## config.mk

```make
export PLATFORM = ihp-sg13g2
export DESIGN_NAME = hazard_ctrl
export DESIGN_NICKNAME = d
export VERILOG_FILES = /design/src/rtl/hazard_ctrl.sv
export SDC_FILE = /design/constraint.sdc
export NUM_CORES = 1
export LEC_CHECK = 0
export ABC_CLOCK_PERIOD_IN_PS = 2900
export BUFFER_PORTS_ARGS = -buffer_cell sg13g2_buf_2
export CAP_MARGIN = 15
export CORE_ASPECT_RATIO = 0.9
export CORE_UTILIZATION = 49
export CTS_CLUSTER_DIAMETER = 50
export CTS_CLUSTER_SIZE = 4
export DETAILED_ROUTE_END_ITERATION = 6
export MAX_ROUTING_LAYER = Metal4
export PLACE_DENSITY = 0.85
export SKIP_CTS_REPAIR_TIMING = 1
export SYNTH_ARGS = -nofsm -noshare
export SYNTH_HDL_FRONTEND = slang
export SYNTH_SLANG_ARGS = --single-unit
```

## constraint.sdc

```tcl
create_clock -name clk -period 2.9 [get_ports clk]
set_clock_uncertainty 0.15 [all_clocks]
set_input_delay 0.58 -clock clk [delete_from_list [all_inputs] [get_ports clk]]
set_output_delay 0.58 -clock clk [all_outputs]
set_load 0.02 [all_outputs]
```

## src/rtl/hazard_ctrl.sv

```systemverilog
// Hazard and flush controller for a 5-stage pipeline: a 2-slot destination scoreboard
// (EX, MEM) checked against the decode operands, with branch gating and perf counters.
module hazard_ctrl #(
  parameter int   CNT_W       = 16,
  parameter logic FWD_DEFAULT = 1'b1
) (
  input  logic             clk,
  input  logic             rst,
  input  logic             fwd_mode_we,
  input  logic             fwd_mode_in,
  input  logic             id_valid,
  input  logic [4:0]       id_src1,
  input  logic [4:0]       id_src2,
  input  logic             id_two_src,
  input  logic             id_wb_en,
  input  logic             id_mem_read,
  input  logic [4:0]       id_dest,
  input  logic             branch_taken_in,
  output logic             hazard_detected,
  output logic             pc_freeze,
  output logic             ifid_freeze,
  output logic             ifid_flush,
  output logic             branch_taken_out,
  output logic             fwd_mode,
  output logic [1:0]       state,
  output logic [CNT_W-1:0] stall_count,
  output logic [CNT_W-1:0] flush_count
);

  typedef enum logic [1:0] {
    ST_RUN   = 2'd0,
    ST_STALL = 2'd1,
    ST_FLUSH = 2'd2
  } state_t;

  localparam logic [CNT_W-1:0] CNT_MAX = {CNT_W{1'b1}};
  localparam logic [CNT_W-1:0] CNT_ONE = {{(CNT_W-1){1'b0}}, 1'b1};

  // Register $0 is hard-wired zero, so a slot writing it never matches.
  function automatic logic slot_match(input logic valid, input logic wb_en,
                                      input logic [4:0] dest, input logic [4:0] src1,
                                      input logic [4:0] src2, input logic two_src);
    return valid && wb_en && (dest != 5'd0) &&
           ((dest == src1) || (two_src && (dest == src2)));
  endfunction

  logic       ex_valid_q, ex_wb_q, ex_mr_q;
  logic [4:0] ex_dest_q;
  logic       ex_valid_d, ex_wb_d, ex_mr_d;
  logic [4:0] ex_dest_d;
  logic       mem_valid_q, mem_wb_q, mem_mr_q;
  logic [4:0] mem_dest_q;
  logic       fwd_q, fwd_d;
  state_t     state_q, state_d;
  logic [CNT_W-1:0] stall_q, stall_d, flush_q, flush_d;

  logic match_ex_s, match_mem_s, hazard_s, branch_s;

  // Hazard decision, branch gating and next-state for every register.
  always_comb begin
    match_ex_s  = 1'b0;
    match_mem_s = 1'b0;
    hazard_s    = 1'b0;
    branch_s    = 1'b0;
    ex_valid_d  = 1'b0;
    ex_wb_d     = 1'b0;
    ex_mr_d     = 1'b0;
    ex_dest_d   = 5'd0;
    fwd_d       = fwd_q;
    state_d     = ST_RUN;
    stall_d     = stall_q;
    flush_d     = flush_q;

    if (id_valid) begin
      match_ex_s  = slot_match(ex_valid_q, ex_wb_q, ex_dest_q, id_src1, id_src2, id_two_src);
      match_mem_s = slot_match(mem_valid_q, mem_wb_q, mem_dest_q, id_src1, id_src2, id_two_src);
    end else begin
      match_ex_s  = 1'b0;
      match_mem_s = 1'b0;
    end

    // With forwarding only a load still in EX is too late to bypass.
    if (fwd_q) begin
      hazard_s = match_ex_s && ex_mr_q;
    end else begin
      hazard_s = match_ex_s || match_mem_s;
    end

    branch_s = branch_taken_in && !hazard_s;

    if (id_valid && !hazard_s) begin
      ex_valid_d = 1'b1;
      ex_wb_d    = id_wb_en;
      ex_mr_d    = id_mem_read;
      ex_dest_d  = id_dest;
    end else begin
      ex_valid_d = 1'b0;
      ex_wb_d    = 1'b0;
      ex_mr_d    = 1'b0;
      ex_dest_d  = 5'd0;
    end

    if (fwd_mode_we) begin
      fwd_d = fwd_mode_in;
    end else begin
      fwd_d = fwd_q;
    end

    case ({hazard_s, branch_s})
      2'b10, 2'b11: state_d = ST_STALL;
      2'b01:        state_d = ST_FLUSH;
      2'b00:        state_d = ST_RUN;
      default:      state_d = ST_RUN;
    endcase

    if (hazard_s && (stall_q != CNT_MAX)) begin
      stall_d = stall_q + CNT_ONE;
    end else begin
      stall_d = stall_q;
    end

    if (branch_s && (flush_q != CNT_MAX)) begin
      flush_d = flush_q + CNT_ONE;
    end else begin
      flush_d = flush_q;
    end
  end

  // State, scoreboard, mode and counter registers.
  always_ff @(posedge clk or posedge rst) begin
    if (rst) begin
      ex_valid_q  <= 1'b0;
      ex_wb_q     <= 1'b0;
      ex_mr_q     <= 1'b0;
      ex_dest_q   <= 5'd0;
      mem_valid_q <= 1'b0;
      mem_wb_q    <= 1'b0;
      mem_mr_q    <= 1'b0;
      mem_dest_q  <= 5'd0;
      fwd_q       <= FWD_DEFAULT;
      state_q     <= ST_RUN;
      stall_q     <= {CNT_W{1'b0}};
      flush_q     <= {CNT_W{1'b0}};
    end else begin
      mem_valid_q <= ex_valid_q;
      mem_wb_q    <= ex_wb_q;
      mem_mr_q    <= ex_mr_q;
      mem_dest_q  <= ex_dest_q;
      ex_valid_q  <= ex_valid_d;
      ex_wb_q     <= ex_wb_d;
      ex_mr_q     <= ex_mr_d;
      ex_dest_q   <= ex_dest_d;
      fwd_q       <= fwd_d;
      state_q     <= state_d;
      stall_q     <= stall_d;
      flush_q     <= flush_d;
    end
  end

  assign hazard_detected  = hazard_s;
  assign pc_freeze        = hazard_s;
  assign ifid_freeze      = hazard_s;
  assign branch_taken_out = branch_s;
  assign ifid_flush       = branch_s;
  assign fwd_mode         = fwd_q;
  assign state            = state_q;
  assign stall_count      = stall_q;
  assign flush_count      = flush_q;

endmodule

```

==> reports/qor.json, run 1 <==
{
  "run_status": {
    "status": "finished clean"
  },
  "setup_path": {
    "critical_path.max_stage_delay_ns": 0.19,
    "reg2reg_from": "stall_count[0]",
    "crit_path_start": "id_src2[3]",
    "crit_chain": "buf_2, xor2_1, nor4_1, a22oi_1, nor2_1, nor2_1, inv_1, buf_2",
    "critPathLaunchType": "primary input",
    "crit_path_end": "pc_freeze",
    "slowest_cp_cell": "nor4_1",
    "crit_path_max_fanout": 4,
    "critPathCaptureType": "primary output",
    "crit_required_ns": 2.17,
    "worstSetupPathType": "primary input to primary output",
    "rr_worst_depth": 8,
    "worstReg2RegEnd": "stall_count[11]",
    "arrival_ns": 1.56,
    "ff2ff_setup_slack_ns": 1.11
  },
  "pwr": {
    "seq_power_share_pct": 70.7,
    "switching_power_of_the_nets_w": 0.000268,
    "pint_w": 0.00120,
    "switching_share_pct": 18.2,
    "clock_power_share_pct": 18.2,
    "vdd_ir_drop_max_v": 0.00227,
    "cellPowerDensity_mw_per_mm2": 295,
    "comb_power_share_pct": 11.0,
    "cell_leakage_power_nw": 248,
    "design_power_total_w": 0.00147
  },
  "clock_network": {
    "worst_skew_late_latency_ns": 0.23,
    "htree_levels": 3,
    "cts.clk_slew.worst_paths_ns": 0.05,
    "cts_tree": "built",
    "cts_root_buffer": "buf_4",
    "cts_buffers": 9,
    "clk_path_buf_depth": 2,
    "clock_sink_count": 50
  },
  "sta": {
    "timing_hold_violations_final": 0,
    "hold_ws_ns": 0.0686,
    "max_fanout_violation_count": 0,
    "post-route-min-period_ns": 2.29,
    "final_total_negative_setup_slack_ns": 0,
    "pin_slew_with_the_least_headroom_to_its_limit_ns": 0.287,
    "rsz0062_at_grt": "no",
    "timing.slew.headroom_pct": 88.6,
    "final_min_period_over_clock_period_pct": 79.0,
    "final_max_slew_viol_count": 0,
    "setup_viol_count_final": 0,
    "fmax_mhz": 436
  },
  "layout": {
    "area_growth_syn_to_layout_pct": 17.0,
    "post-route-util_pct": 58.5,
    "nNetsFinal": 312,
    "final_layout_size_suffix_gt1_share_pct": 26.7,
    "antenna_cells": 0
  },
  "placed_design": {
    "port_buffers": 63,
    "routabilityCongestion": 0.643,
    "place_hpwl_um": 5720
  },
  "global_routing": {
    "first_global_vias": 1740,
    "grt_start_max_net_pins": 9,
    "grt_util_all_layers_pct": 8.43,
    "gr-total-overflow": 0,
    "grt_pass1_wl_um": 11300,
    "antenna_found_initial": 0
  },
  "yosys": {
    "mappedNetlistNets": 235,
    "seq_area_frac_synth_pct": 57.5,
    "largest_area_contributor_in_the_synthesized_netlist": "dfrbpq_1",
    "synth-warning-count": 1,
    "post_synth_inst_count": 211,
    "synth_top_flop_cell": "dfrbpq_1",
    "postSynthAreaPerCell_um2": 20.2,
    "synth.area.top_cells": "dfrbpq_1 (57%), xnor2_1 (8.9%), xor2_1 (6.8%)",
    "mappedNetlistArea_mm2": 0.00426,
    "number_of_flip_flops_and_latches_in_the_synthesized_netlist": 50,
    "synth_largest_type_area_fraction_pct": 57.5,
    "synth_cell_types": 29
  },
  "floorplanning": {
    "floorplan.core_area_mm2": 0.00851,
    "die_area_mm2": 0.0165,
    "nWellTaps": 0,
    "chipWidth_um": 133,
    "pin_count": 64,
    "floorplan.initialDensity_pct": 50.0,
    "std_cell_rows": 23,
    "die-height_um": 123
  },
  "drt": {
    "antenna_left": 0,
    "post_drt_via_cell_ratio": 5.85,
    "initialDrtViolationCount": 41,
    "wirelength_um": 7080,
    "total_iterations_of_the_first_detailed_routing_run": 4,
    "drt_drc_violations_left": 0,
    "wl_per_cell_um": 24.2,
    "routed-via-count": 1708
  },
  "flow_run": {
    "drv.max_cap_violation_count": 0
  },
  "hold_path": {
    "worst_hold_path_type": "register to register"
  }
}
## state kept, by name, summed over array words and instances, names as in the netlist, 2 cells and up
register / cells
stall_count: 16
ex_dest_q: 5
state: 2
flush_count: 16
mem_dest_q: 5
## worst max-delay path: cells and delay by family
family          cells  cell delay, ns
buf+inv             3            0.28
simple gates        3            0.44
compound gates      1            0.15
xor+xnor            1            0.11
## placed cells by master (no fill, tap or decap), drive strengths merged, types with 6 or more instances in the layout
master,count
dfrbpq,50
inv,17
and3,7
xor2,20
xnor2,26
and2,15
nand2,10
nand4,15
nor2,7
nor4,6
buf,84
nand3,12
## layout make-up
class	instances	area, um2
Clock buffer	9	131
Fill cell	449	3530
Multi-Input combinational cell	141	1650
Inverter	11	59.9
Sequential cell	50	2450
Clock inverter	6	32.7
Timing Repair Buffer	75	660
## cell usage after synthesis (3+ instances only)
library cell and count:
nor2_1 7, mux2_1 4, nor4_1 5, and3_1 6
nor3_1 4, nand3_1 12, dfrbpq_1 50, a22oi_1 3
xor2_1 20, nand2_1 10, and2_1 15, nand4_1 15
xnor2_1 26, buf_1 4, inv_1 11
## routing by layer
layer | GRT usage (%) | vias up | wire (um)
Metal4 | 0 | 0 | 89
Metal2 | 16.2 | 766 | 3970
Metal3 | 8.92 | 25 | 3020
Metal1 | - | 917 | -
Metal5 | - | - | 0
## power groups by stage
stage          Combinational, W  Clock, W  Sequential, W
2_1_floorplan         0.0000703         0        0.00108
3_3_place_gp           0.000160         0        0.00105
3_5_place_dp           0.000163         0        0.00106
4_1_cts                0.000164  0.000276        0.00104
5_1_grt                0.000176  0.000300        0.00105
6_report               0.000162  0.000268        0.00104
## worst min-delay path by stage
stage               startpoint          end  slack [ns]  cells past startpoint
floorplan           ex_valid_q  mem_valid_q        0.04                      0
global placement    ex_valid_q  mem_valid_q        0.04                      0
detailed placement  ex_valid_q  mem_valid_q        0.05                      0
CTS                 ex_valid_q  mem_valid_q        0.07                      0
global route           ex_wb_q     mem_wb_q        0.08                      0
finish              ex_valid_q  mem_valid_q        0.07                      0
## cell families (layout without fill, tap and decap cells)
group                  after synthesis  in the layout  synth area share (%)
AO/OA/AOI/OAI                        9              9                  2.25
flip-flops                          50             50                  57.5
multiplexers                         4              4                  1.70
AND/OR/NAND/NOR                     82             82                  19.1
buffers and inverters               20            101                  3.75
XOR/XNOR                            46             46                  15.7
## through the flow
stage | cell area [um2] | setup WS, ns | std cells
2_1_floorplan | 4260 | 0.787 | 211
3_3_place_gp | 4820 | 0.669 | 277
3_5_place_dp | 4820 | 0.612 | 277
4_1_cts | 4980 | 0.605 | 292
5_1_grt | 4980 | 0.489 | 292
6_report | 4980 | 0.608 | 292
No activity file was read; power rests on OpenSTA's default activity.
==> run 2: changes to the inputs <==
--- a/config.mk
+++ b/config.mk
@@ -5,16 +5,16 @@
 export SDC_FILE = /design/constraint.sdc
 export NUM_CORES = 1
 export LEC_CHECK = 0
-export ABC_CLOCK_PERIOD_IN_PS = 2900
+export ABC_CLOCK_PERIOD_IN_PS = 2000
 export BUFFER_PORTS_ARGS = -buffer_cell sg13g2_buf_2
 export CAP_MARGIN = 15
 export CORE_ASPECT_RATIO = 0.9
-export CORE_UTILIZATION = 49
+export CORE_UTILIZATION = 48
 export CTS_CLUSTER_DIAMETER = 50
 export CTS_CLUSTER_SIZE = 4
 export DETAILED_ROUTE_END_ITERATION = 6
 export MAX_ROUTING_LAYER = Metal4
-export PLACE_DENSITY = 0.85
+export PLACE_DENSITY = 0.86
 export SKIP_CTS_REPAIR_TIMING = 1
 export SYNTH_ARGS = -nofsm -noshare
 export SYNTH_HDL_FRONTEND = slang
==> constraint.sdc (replaced) <==
create_clock -name clk -period 2 [get_ports clk]
set_clock_uncertainty 0.15 [all_clocks]
set_input_delay 0.4 -clock clk [delete_from_list [all_inputs] [get_ports clk]]
set_output_delay 0.4 -clock clk [all_outputs]
set_load 0.02 [all_outputs]
==> run 2 against run 1 <==
Die area increased by 1.5%. Power increased by 46%. First-iteration DRC count grew to 3.4 times the previous value. Critical endpoint is now ifid_flush.
==> reports/qor.json, run 2 (synthesis gave the netlist of run 1 again) <==
{
  "clock_network": {
    "cts_buffers": {"value": 9, "change": "unchanged"},
    "htree_levels": {"value": 3, "change": "unchanged"},
    "clk_path_buf_depth": {"value": 2, "change": "unchanged"},
    "cts_tree": "built",
    "cts.clk_slew.worst_paths": {"value": 0.05, "unit": "ns", "change": "about the same"},
    "worst_skew_late_latency": {"value": 0.23, "unit": "ns", "change": "about the same"},
    "clock_sink_count": {"value": 50, "change": "unchanged"},
    "cts_root_buffer": "buf_4"
  },
  "global_routing": {
    "first_global_vias": {"value": 1779, "change": "+2.2%"},
    "antenna_found_initial": {"value": 0, "change": "unchanged"},
    "grt_util_all_layers": {"value": 8.80, "unit": "%", "change": "+0.37 points"},
    "grt_start_max_net_pins": {"value": 9, "change": "unchanged"},
    "gr-total-overflow": {"value": 0, "change": "unchanged"},
    "grt_pass1_wl": {"value": 11800, "unit": "um", "change": "+4.0%"}
  },
  "floorplanning": {
    "pin_count": {"value": 64, "change": "unchanged"},
    "floorplan.initialDensity": {"value": 49.6, "unit": "%", "change": "-0.49 points"},
    "chipWidth": {"value": 134, "unit": "um", "change": "+0.77%"},
    "nWellTaps": {"value": 0, "change": "unchanged"},
    "std_cell_rows": {"value": 23, "change": "unchanged"},
    "die_area": {"value": 0.0167, "unit": "mm2", "change": "+1.5%"},
    "floorplan.core_area": {"value": 0.00860, "unit": "mm2", "change": "+0.98%"},
    "die-height": {"value": 124, "unit": "um", "change": "+0.74%"}
  },
  "sta": {
    "timing.slew.headroom": {"value": 87.6, "unit": "%", "change": "-0.93 points"},
    "post-route-min-period_ns": 1.91,
    "max_fanout_violation_count": {"value": 0, "change": "unchanged"},
    "setup_viol_count_final": {"value": 0, "change": "unchanged"},
    "final_min_period_over_clock_period_pct": 95.3,
    "timing_hold_violations_final": {"value": 0, "change": "unchanged"},
    "fmax_mhz": 525,
    "final_max_slew_viol_count": {"value": 0, "change": "unchanged"},
    "timing.final.ws_setup": {"value": 0.0946, "unit": "ns", "change": "-0.513 ns"},
    "pin_slew_with_the_least_headroom_to_its_limit": {"value": 0.310, "unit": "ns", "change": "+0.0234 ns"}
  },
  "placed_design": {
    "post_dp_cell_area": {"value": 0.00484, "unit": "mm2", "change": "+0.38%"},
    "place_hpwl": {"value": 6100, "unit": "um", "change": "+6.7%"},
    "port_buffers": {"value": 63, "change": "unchanged"},
    "pre_cts_slack": {"value": 0.102, "unit": "ns", "change": "-0.510 ns"},
    "routabilityCongestion": {"value": 0.600, "change": "-6.7%"}
  },
  "pwr": {
    "cellPowerDensity": {"value": 426, "unit": "mW/mm2", "change": "+44%"},
    "vdd_ir_drop_max": {"value": 0.00176, "unit": "V", "change": "-22%"},
    "cell_leakage_power": {"value": 255, "unit": "nW", "change": "+2.8%"},
    "design_power_total": {"value": 0.00215, "unit": "W", "change": "+46%"}
  },
  "setup_path": {
    "worstSetupPathType": "register to primary output",
    "crit_path_start": "ex_dest_q[4]",
    "crit_required": {"value": 1.45, "unit": "ns", "change": "-0.72 ns"},
    "critPathCaptureType": "primary output",
    "reg2reg_from": "flush_count[8]",
    "critPathLaunchType": "register",
    "arrival": {"value": 1.36, "unit": "ns", "change": "-0.20 ns"},
    "crit_path_max_fanout": {"value": 7, "change": "+3"}
  },
  "layout": {
    "final_layout_size_suffix_gt1_share": {"value": 28.1, "unit": "%", "change": "+1.4 points"},
    "layout_commonest_cell": "buf_2",
    "mostFrequentLayoutCells": "buf_2 (65), dfrbpq_1 (50), xnor2_1 (26)",
    "area_growth_syn_to_layout_pct": 18.2,
    "antenna_cells": {"value": 0, "change": "unchanged"},
    "final_design_area_no_fill": {"value": 0.00503, "unit": "mm2", "change": "+1.0%"},
    "nNetsFinal": {"value": 315, "change": "+0.96%"}
  },
  "drt": {
    "drt_drc_violations_left": {"value": 0, "change": "unchanged"},
    "wl_per_cell": {"value": 26.1, "unit": "um", "change": "+7.8%"},
    "antenna_left": {"value": 0, "change": "unchanged"},
    "length_of_routed_metal4_wiring": {"value": 215, "unit": "um", "change": "+140%"},
    "routed-via-count": {"value": 1771, "change": "+3.7%"},
    "initialDrtViolationCount": {"value": 139, "change": "+240%"},
    "wl_metal3": {"value": 3030, "unit": "um", "change": "+0.46%"},
    "wirelength": {"value": 7710, "unit": "um", "change": "+8.9%"},
    "post_drt_via_cell_ratio": {"value": 6.00, "change": "+2.6%"},
    "detail_route.wirelength.metal2": {"value": 4460, "unit": "um", "change": "+12%"},
    "total_iterations_of_the_first_detailed_routing_run": {"value": 4, "change": "unchanged"}
  },
  "hold_path": {
    "worst_hold_path_type": "register to register",
    "worstHoldStart": "ex_wb_q"
  },
  "run_status": {
    "status": "finished clean"
  },
  "flow_run": {
    "drv.max_cap_violation_count": {"value": 0, "change": "unchanged"}
  }
}
-- run 2: path summary, 6_finish.rpt --
check                                  end  slack, ns  cells past startpoint
max reg2reg                 flush_count[2]       0.25                      8
max in group asynchronous    mem_dest_q[2]       0.89                      4
min in group asynchronous  flush_count[10]       0.36                      2
min reg2reg                       mem_wb_q       0.06                      0
max                             ifid_flush       0.09                      6
min                               mem_wb_q       0.06                      0
-- run 2: area by class of cell --
class	count	area (um2)
multi-input combinational	141	1660
clock buffer	9	131
fill	443	3560
inverter	11	59.9
timing repair buffer	78	700
clock inverter	6	32.7
sequential	50	2450
-- run 2: through the flow --
| stage | hold WS (ns) | std cells | utilization [%] | setup TNS (ns) |
|---|---|---|---|---|
| after CTS | 0.0597 | 292 | 58.2 | 0 |
| after global routing | 0.0721 | 295 | 58.6 | -0.0145 |
| after floorplan | 0.0431 | 211 | - | 0 |
| after detailed placement | 0.0487 | 277 | 56.3 | 0 |
| after global placement | 0.0452 | 277 | 56.3 | 0 |
| final | 0.0607 | 295 | 58.6 | 0 |
-- run 2: per-layer routing --
metal   part of all wire [%]  GRT usage (%)
Metal3                    39           8.84
Metal2                    58           17.5
Metal4                   2.8              0
Metal5                     0              -
-- run 2: critical path, stage by stage (launching register included) --
cell,delay (ns)
dfrbpq_1,0.22
nor4_1,0.21
a221oi_1,0.15
nand2_1,0.11
nor2_2,0.06
nor3_2,0.21
buf_2,0.17
-- run 2: report_power, final --
group          internal (W)  total, W  switching (W)
Combinational      0.000114  0.000246       0.000132
Sequential          0.00146   0.00151      0.0000551
Clock              0.000175  0.000388       0.000213
==> run 3: changes to the inputs <==
--- a/config.mk
+++ b/config.mk
@@ -6,15 +6,16 @@
 export NUM_CORES = 1
 export LEC_CHECK = 0
 export ABC_CLOCK_PERIOD_IN_PS = 2000
-export BUFFER_PORTS_ARGS = -buffer_cell sg13g2_buf_2
 export CAP_MARGIN = 15
 export CORE_ASPECT_RATIO = 0.9
-export CORE_UTILIZATION = 48
+export CORE_UTILIZATION = 49
 export CTS_CLUSTER_DIAMETER = 50
 export CTS_CLUSTER_SIZE = 4
 export DETAILED_ROUTE_END_ITERATION = 6
+export DONT_BUFFER_PORTS = 1
+export GPL_ROUTABILITY_DRIVEN = 0
 export MAX_ROUTING_LAYER = Metal4
-export PLACE_DENSITY = 0.86
+export PLACE_DENSITY = 0.79
 export SKIP_CTS_REPAIR_TIMING = 1
 export SYNTH_ARGS = -nofsm -noshare
 export SYNTH_HDL_FRONTEND = slang
==> run 3 against run 2 <==
Combinational power decreased by 44%. Cell count decreased by 16%. Die area decreased by 1.5%. Via count decreased by 12%. Largest power group unchanged.
==> reports/qor.json, run 3 (synthesis gave the netlist of run 1 again) <==
{
  "clock_network": {
    "cts_tree": "built",
    "clk_path_buf_depth": {"value": 2, "change": "unchanged"},
    "cts_buffers": {"value": 9, "change": "unchanged"},
    "cts.clk_slew.worst_paths": {"value": 0.05, "unit": "ns", "change": "about the same"},
    "cts_root_buffer": "buf_4",
    "worst_skew_late_latency": {"value": 0.22, "unit": "ns", "change": "about the same"},
    "htree_levels": {"value": 3, "change": "unchanged"},
    "clock_sink_count": {"value": 50, "change": "unchanged"}
  },
  "sta": {
    "timing.final.ws_setup": {"value": 0.184, "unit": "ns", "change": "+0.0898 ns"},
    "fmax": {"value": 551, "unit": "MHz", "change": "+4.9%"},
    "final_min_period_over_clock_period": {"value": 90.8, "unit": "%", "change": "-4.5 points"},
    "final_total_negative_setup_slack": {"value": 0, "unit": "ns", "change": "unchanged"},
    "final_max_slew_viol_count": {"value": 0, "change": "unchanged"},
    "post-route-min-period": {"value": 1.82, "unit": "ns", "change": "-0.0898 ns"},
    "setup_viol_count_final": {"value": 0, "change": "unchanged"},
    "timing.slew.headroom": {"value": 88.8, "unit": "%", "change": "+1.2 points"},
    "rsz0062_at_grt": "no",
    "max_fanout_violation_count": {"value": 0, "change": "unchanged"},
    "timing_hold_violations_final": {"value": 0, "change": "unchanged"},
    "pin_slew_with_the_least_headroom_to_its_limit": {"value": 0.281, "unit": "ns", "change": "-0.0290 ns"}
  },
  "floorplanning": {
    "pin_count": {"value": 64, "change": "unchanged"},
    "std_cell_rows": {"value": 23, "change": "unchanged"},
    "nWellTaps": {"value": 0, "change": "unchanged"},
    "die-height": {"value": 123, "unit": "um", "change": "-0.74%"},
    "floorplan.core_area": {"value": 0.00851, "unit": "mm2", "change": "-0.97%"},
    "chipWidth": {"value": 133, "unit": "um", "change": "-0.76%"},
    "die_area": {"value": 0.0165, "unit": "mm2", "change": "-1.5%"},
    "floorplan.initialDensity": {"value": 50.0, "unit": "%", "change": "+0.49 points"}
  },
  "setup_path": {
    "worstReg2RegEnd": "stall_count[1]",
    "critPathCaptureType": "primary output",
    "crit_required": {"value": 1.45, "unit": "ns", "change": "about the same"},
    "arrival": {"value": 1.27, "unit": "ns", "change": "-0.09 ns"},
    "crit_path_max_fanout": {"value": 4, "change": "-3"},
    "ff2ff_setup_slack": {"value": 0.28, "unit": "ns", "change": "+0.03 ns"},
    "critPathLaunchType": "register",
    "reg2reg_from": "stall_count[3]",
    "rr_worst_depth": {"value": 9, "change": "+1"},
    "worstSetupPathType": "register to primary output"
  },
  "hold_path": {
    "hold-path-endpoint": "mem_valid_q",
    "worstHoldStart": "ex_valid_q",
    "worst_hold_path_type": "register to register",
    "worst_hold_path.num_cells": {"value": 0, "change": "unchanged"}
  },
  "drt": {
    "length_of_routed_metal4_wiring": {"value": 91, "unit": "um", "change": "-58%"},
    "wl_metal3": {"value": 3110, "unit": "um", "change": "+2.5%"},
    "antenna_left": {"value": 0, "change": "unchanged"},
    "post_drt_via_cell_ratio": {"value": 6.29, "change": "+4.8%"},
    "wirelength": {"value": 6980, "unit": "um", "change": "-9.4%"},
    "detail_route.wirelength.metal2": {"value": 3780, "unit": "um", "change": "-15%"},
    "total_iterations_of_the_first_detailed_routing_run": {"value": 4, "change": "unchanged"},
    "initialDrtViolationCount": {"value": 88, "change": "-37%"},
    "routed-via-count": {"value": 1566, "change": "-12%"},
    "drt_drc_violations_left": {"value": 0, "change": "unchanged"},
    "wl_per_cell": {"value": 28.0, "unit": "um", "change": "+7.3%"}
  },
  "global_routing": {
    "first_global_vias": {"value": 1565, "change": "-12%"},
    "antenna_found_initial": {"value": 0, "change": "unchanged"},
    "gr-total-overflow": {"value": 0, "change": "unchanged"},
    "grt_pass1_wl": {"value": 10900, "unit": "um", "change": "-7.2%"},
    "grt_start_max_net_pins": {"value": 9, "change": "unchanged"},
    "grt_util_all_layers": {"value": 8.43, "unit": "%", "change": "-0.37 points"}
  },
  "layout": {
    "antenna_cells": {"value": 0, "change": "unchanged"},
    "area_growth_syn_to_layout_pct": 8.30,
    "nNetsFinal": {"value": 269, "change": "-15%"},
    "layout_commonest_cell": "dfrbpq_1",
    "mostFrequentLayoutCells": "dfrbpq_1 (50), buf_1 (29), xnor2_1 (26)",
    "final_layout_size_suffix_gt1_share": {"value": 8.84, "unit": "%", "change": "-19 points"}
  },
  "placed_design": {
    "place_hpwl": {"value": 5630, "unit": "um", "change": "-7.7%"},
    "pre_cts_slack": {"value": 0.108, "unit": "ns", "change": "+0.00615 ns"},
    "port_buffers": {"value": 0, "change": "-100%"}
  },
  "flow_run": {
    "drv.max_cap_violation_count": {"value": 0, "change": "unchanged"}
  },
  "pwr": {
    "cell_leakage_power": {"value": 264, "unit": "nW", "change": "+3.6%"},
    "vdd_ir_drop_max": {"value": 0.00297, "unit": "V", "change": "+69%"},
    "cellPowerDensity": {"value": 450, "unit": "mW/mm2", "change": "+5.6%"}
  },
  "run_status": {
    "status": "finished clean"
  }
}
## run 3: changes by cell type in the layout (fill, tap and decap cells not counted)
| cell | delta |
|---|---|
| buf_4 | +1 |
| nor4_1 | -2 |
| buf_1 | +17 |
| nor4_2 | +2 |
| buf_2 | -64 |
## run 3: per-layer routing
metal	share of wire (%)	vias to the layer above	GRT usage, %
Metal1	-	836	-
Metal4	1.3	0	0
Metal3	45	18	9.31
Metal2	54	712	15.7
Metal5	0	-	-
## run 3: layout make-up
type,count,area (um2)
multi-input combinational,141,1680
fill,466,3900
clock buffer,9,131
sequential,50,2450
timing repair buffer,32,258
inverter,11,59.9
clock inverter,6,32.7
## run 3: critical path, cell delays in order (launching register included)
cell and delay, ns:
dfrbpq_1 0.23, xor2_1 0.16, nor4_2 0.07, a22oi_1 0.08, buf_4 0.12, nor2_2 0.05
nor3_2 0.16, buf_2 0.18
## run 3: power breakdown
part           switching [W]  internal (W)  total (W)
registers          0.0000939       0.00146    0.00155
logic              0.0000667     0.0000711   0.000138
clock network       0.000213      0.000175   0.000388
## run 3: worst max-delay path by stage
stage / to / from / slack (ns)
global route: ifid_flush / mem_dest_q[4] / 0.03
global placement: flush_count[8] / id_src2[4] / 0.17
finish: ifid_flush / ex_dest_q[0] / 0.18
floorplan: ifid_flush / id_src2[3] / 0.25
CTS: ifid_freeze / ex_dest_q[3] / 0.06
detailed placement: stall_count[14] / id_src2[2] / 0.11
## run 3: through the flow
step           area (um2)  instances  hold WS, ns  total power, W  utilization, %
4_1_cts              4540        244       0.0608         0.00209            53.3
6_report             4610        249       0.0579         0.00208            54.2
5_1_grt              4610        249       0.0740         0.00215            54.2
2_1_floorplan        4260        211       0.0431         0.00166               -
3_3_place_gp         4370        229       0.0449         0.00170            51.4
3_5_place_dp         4370        229       0.0464         0.00171            51.4
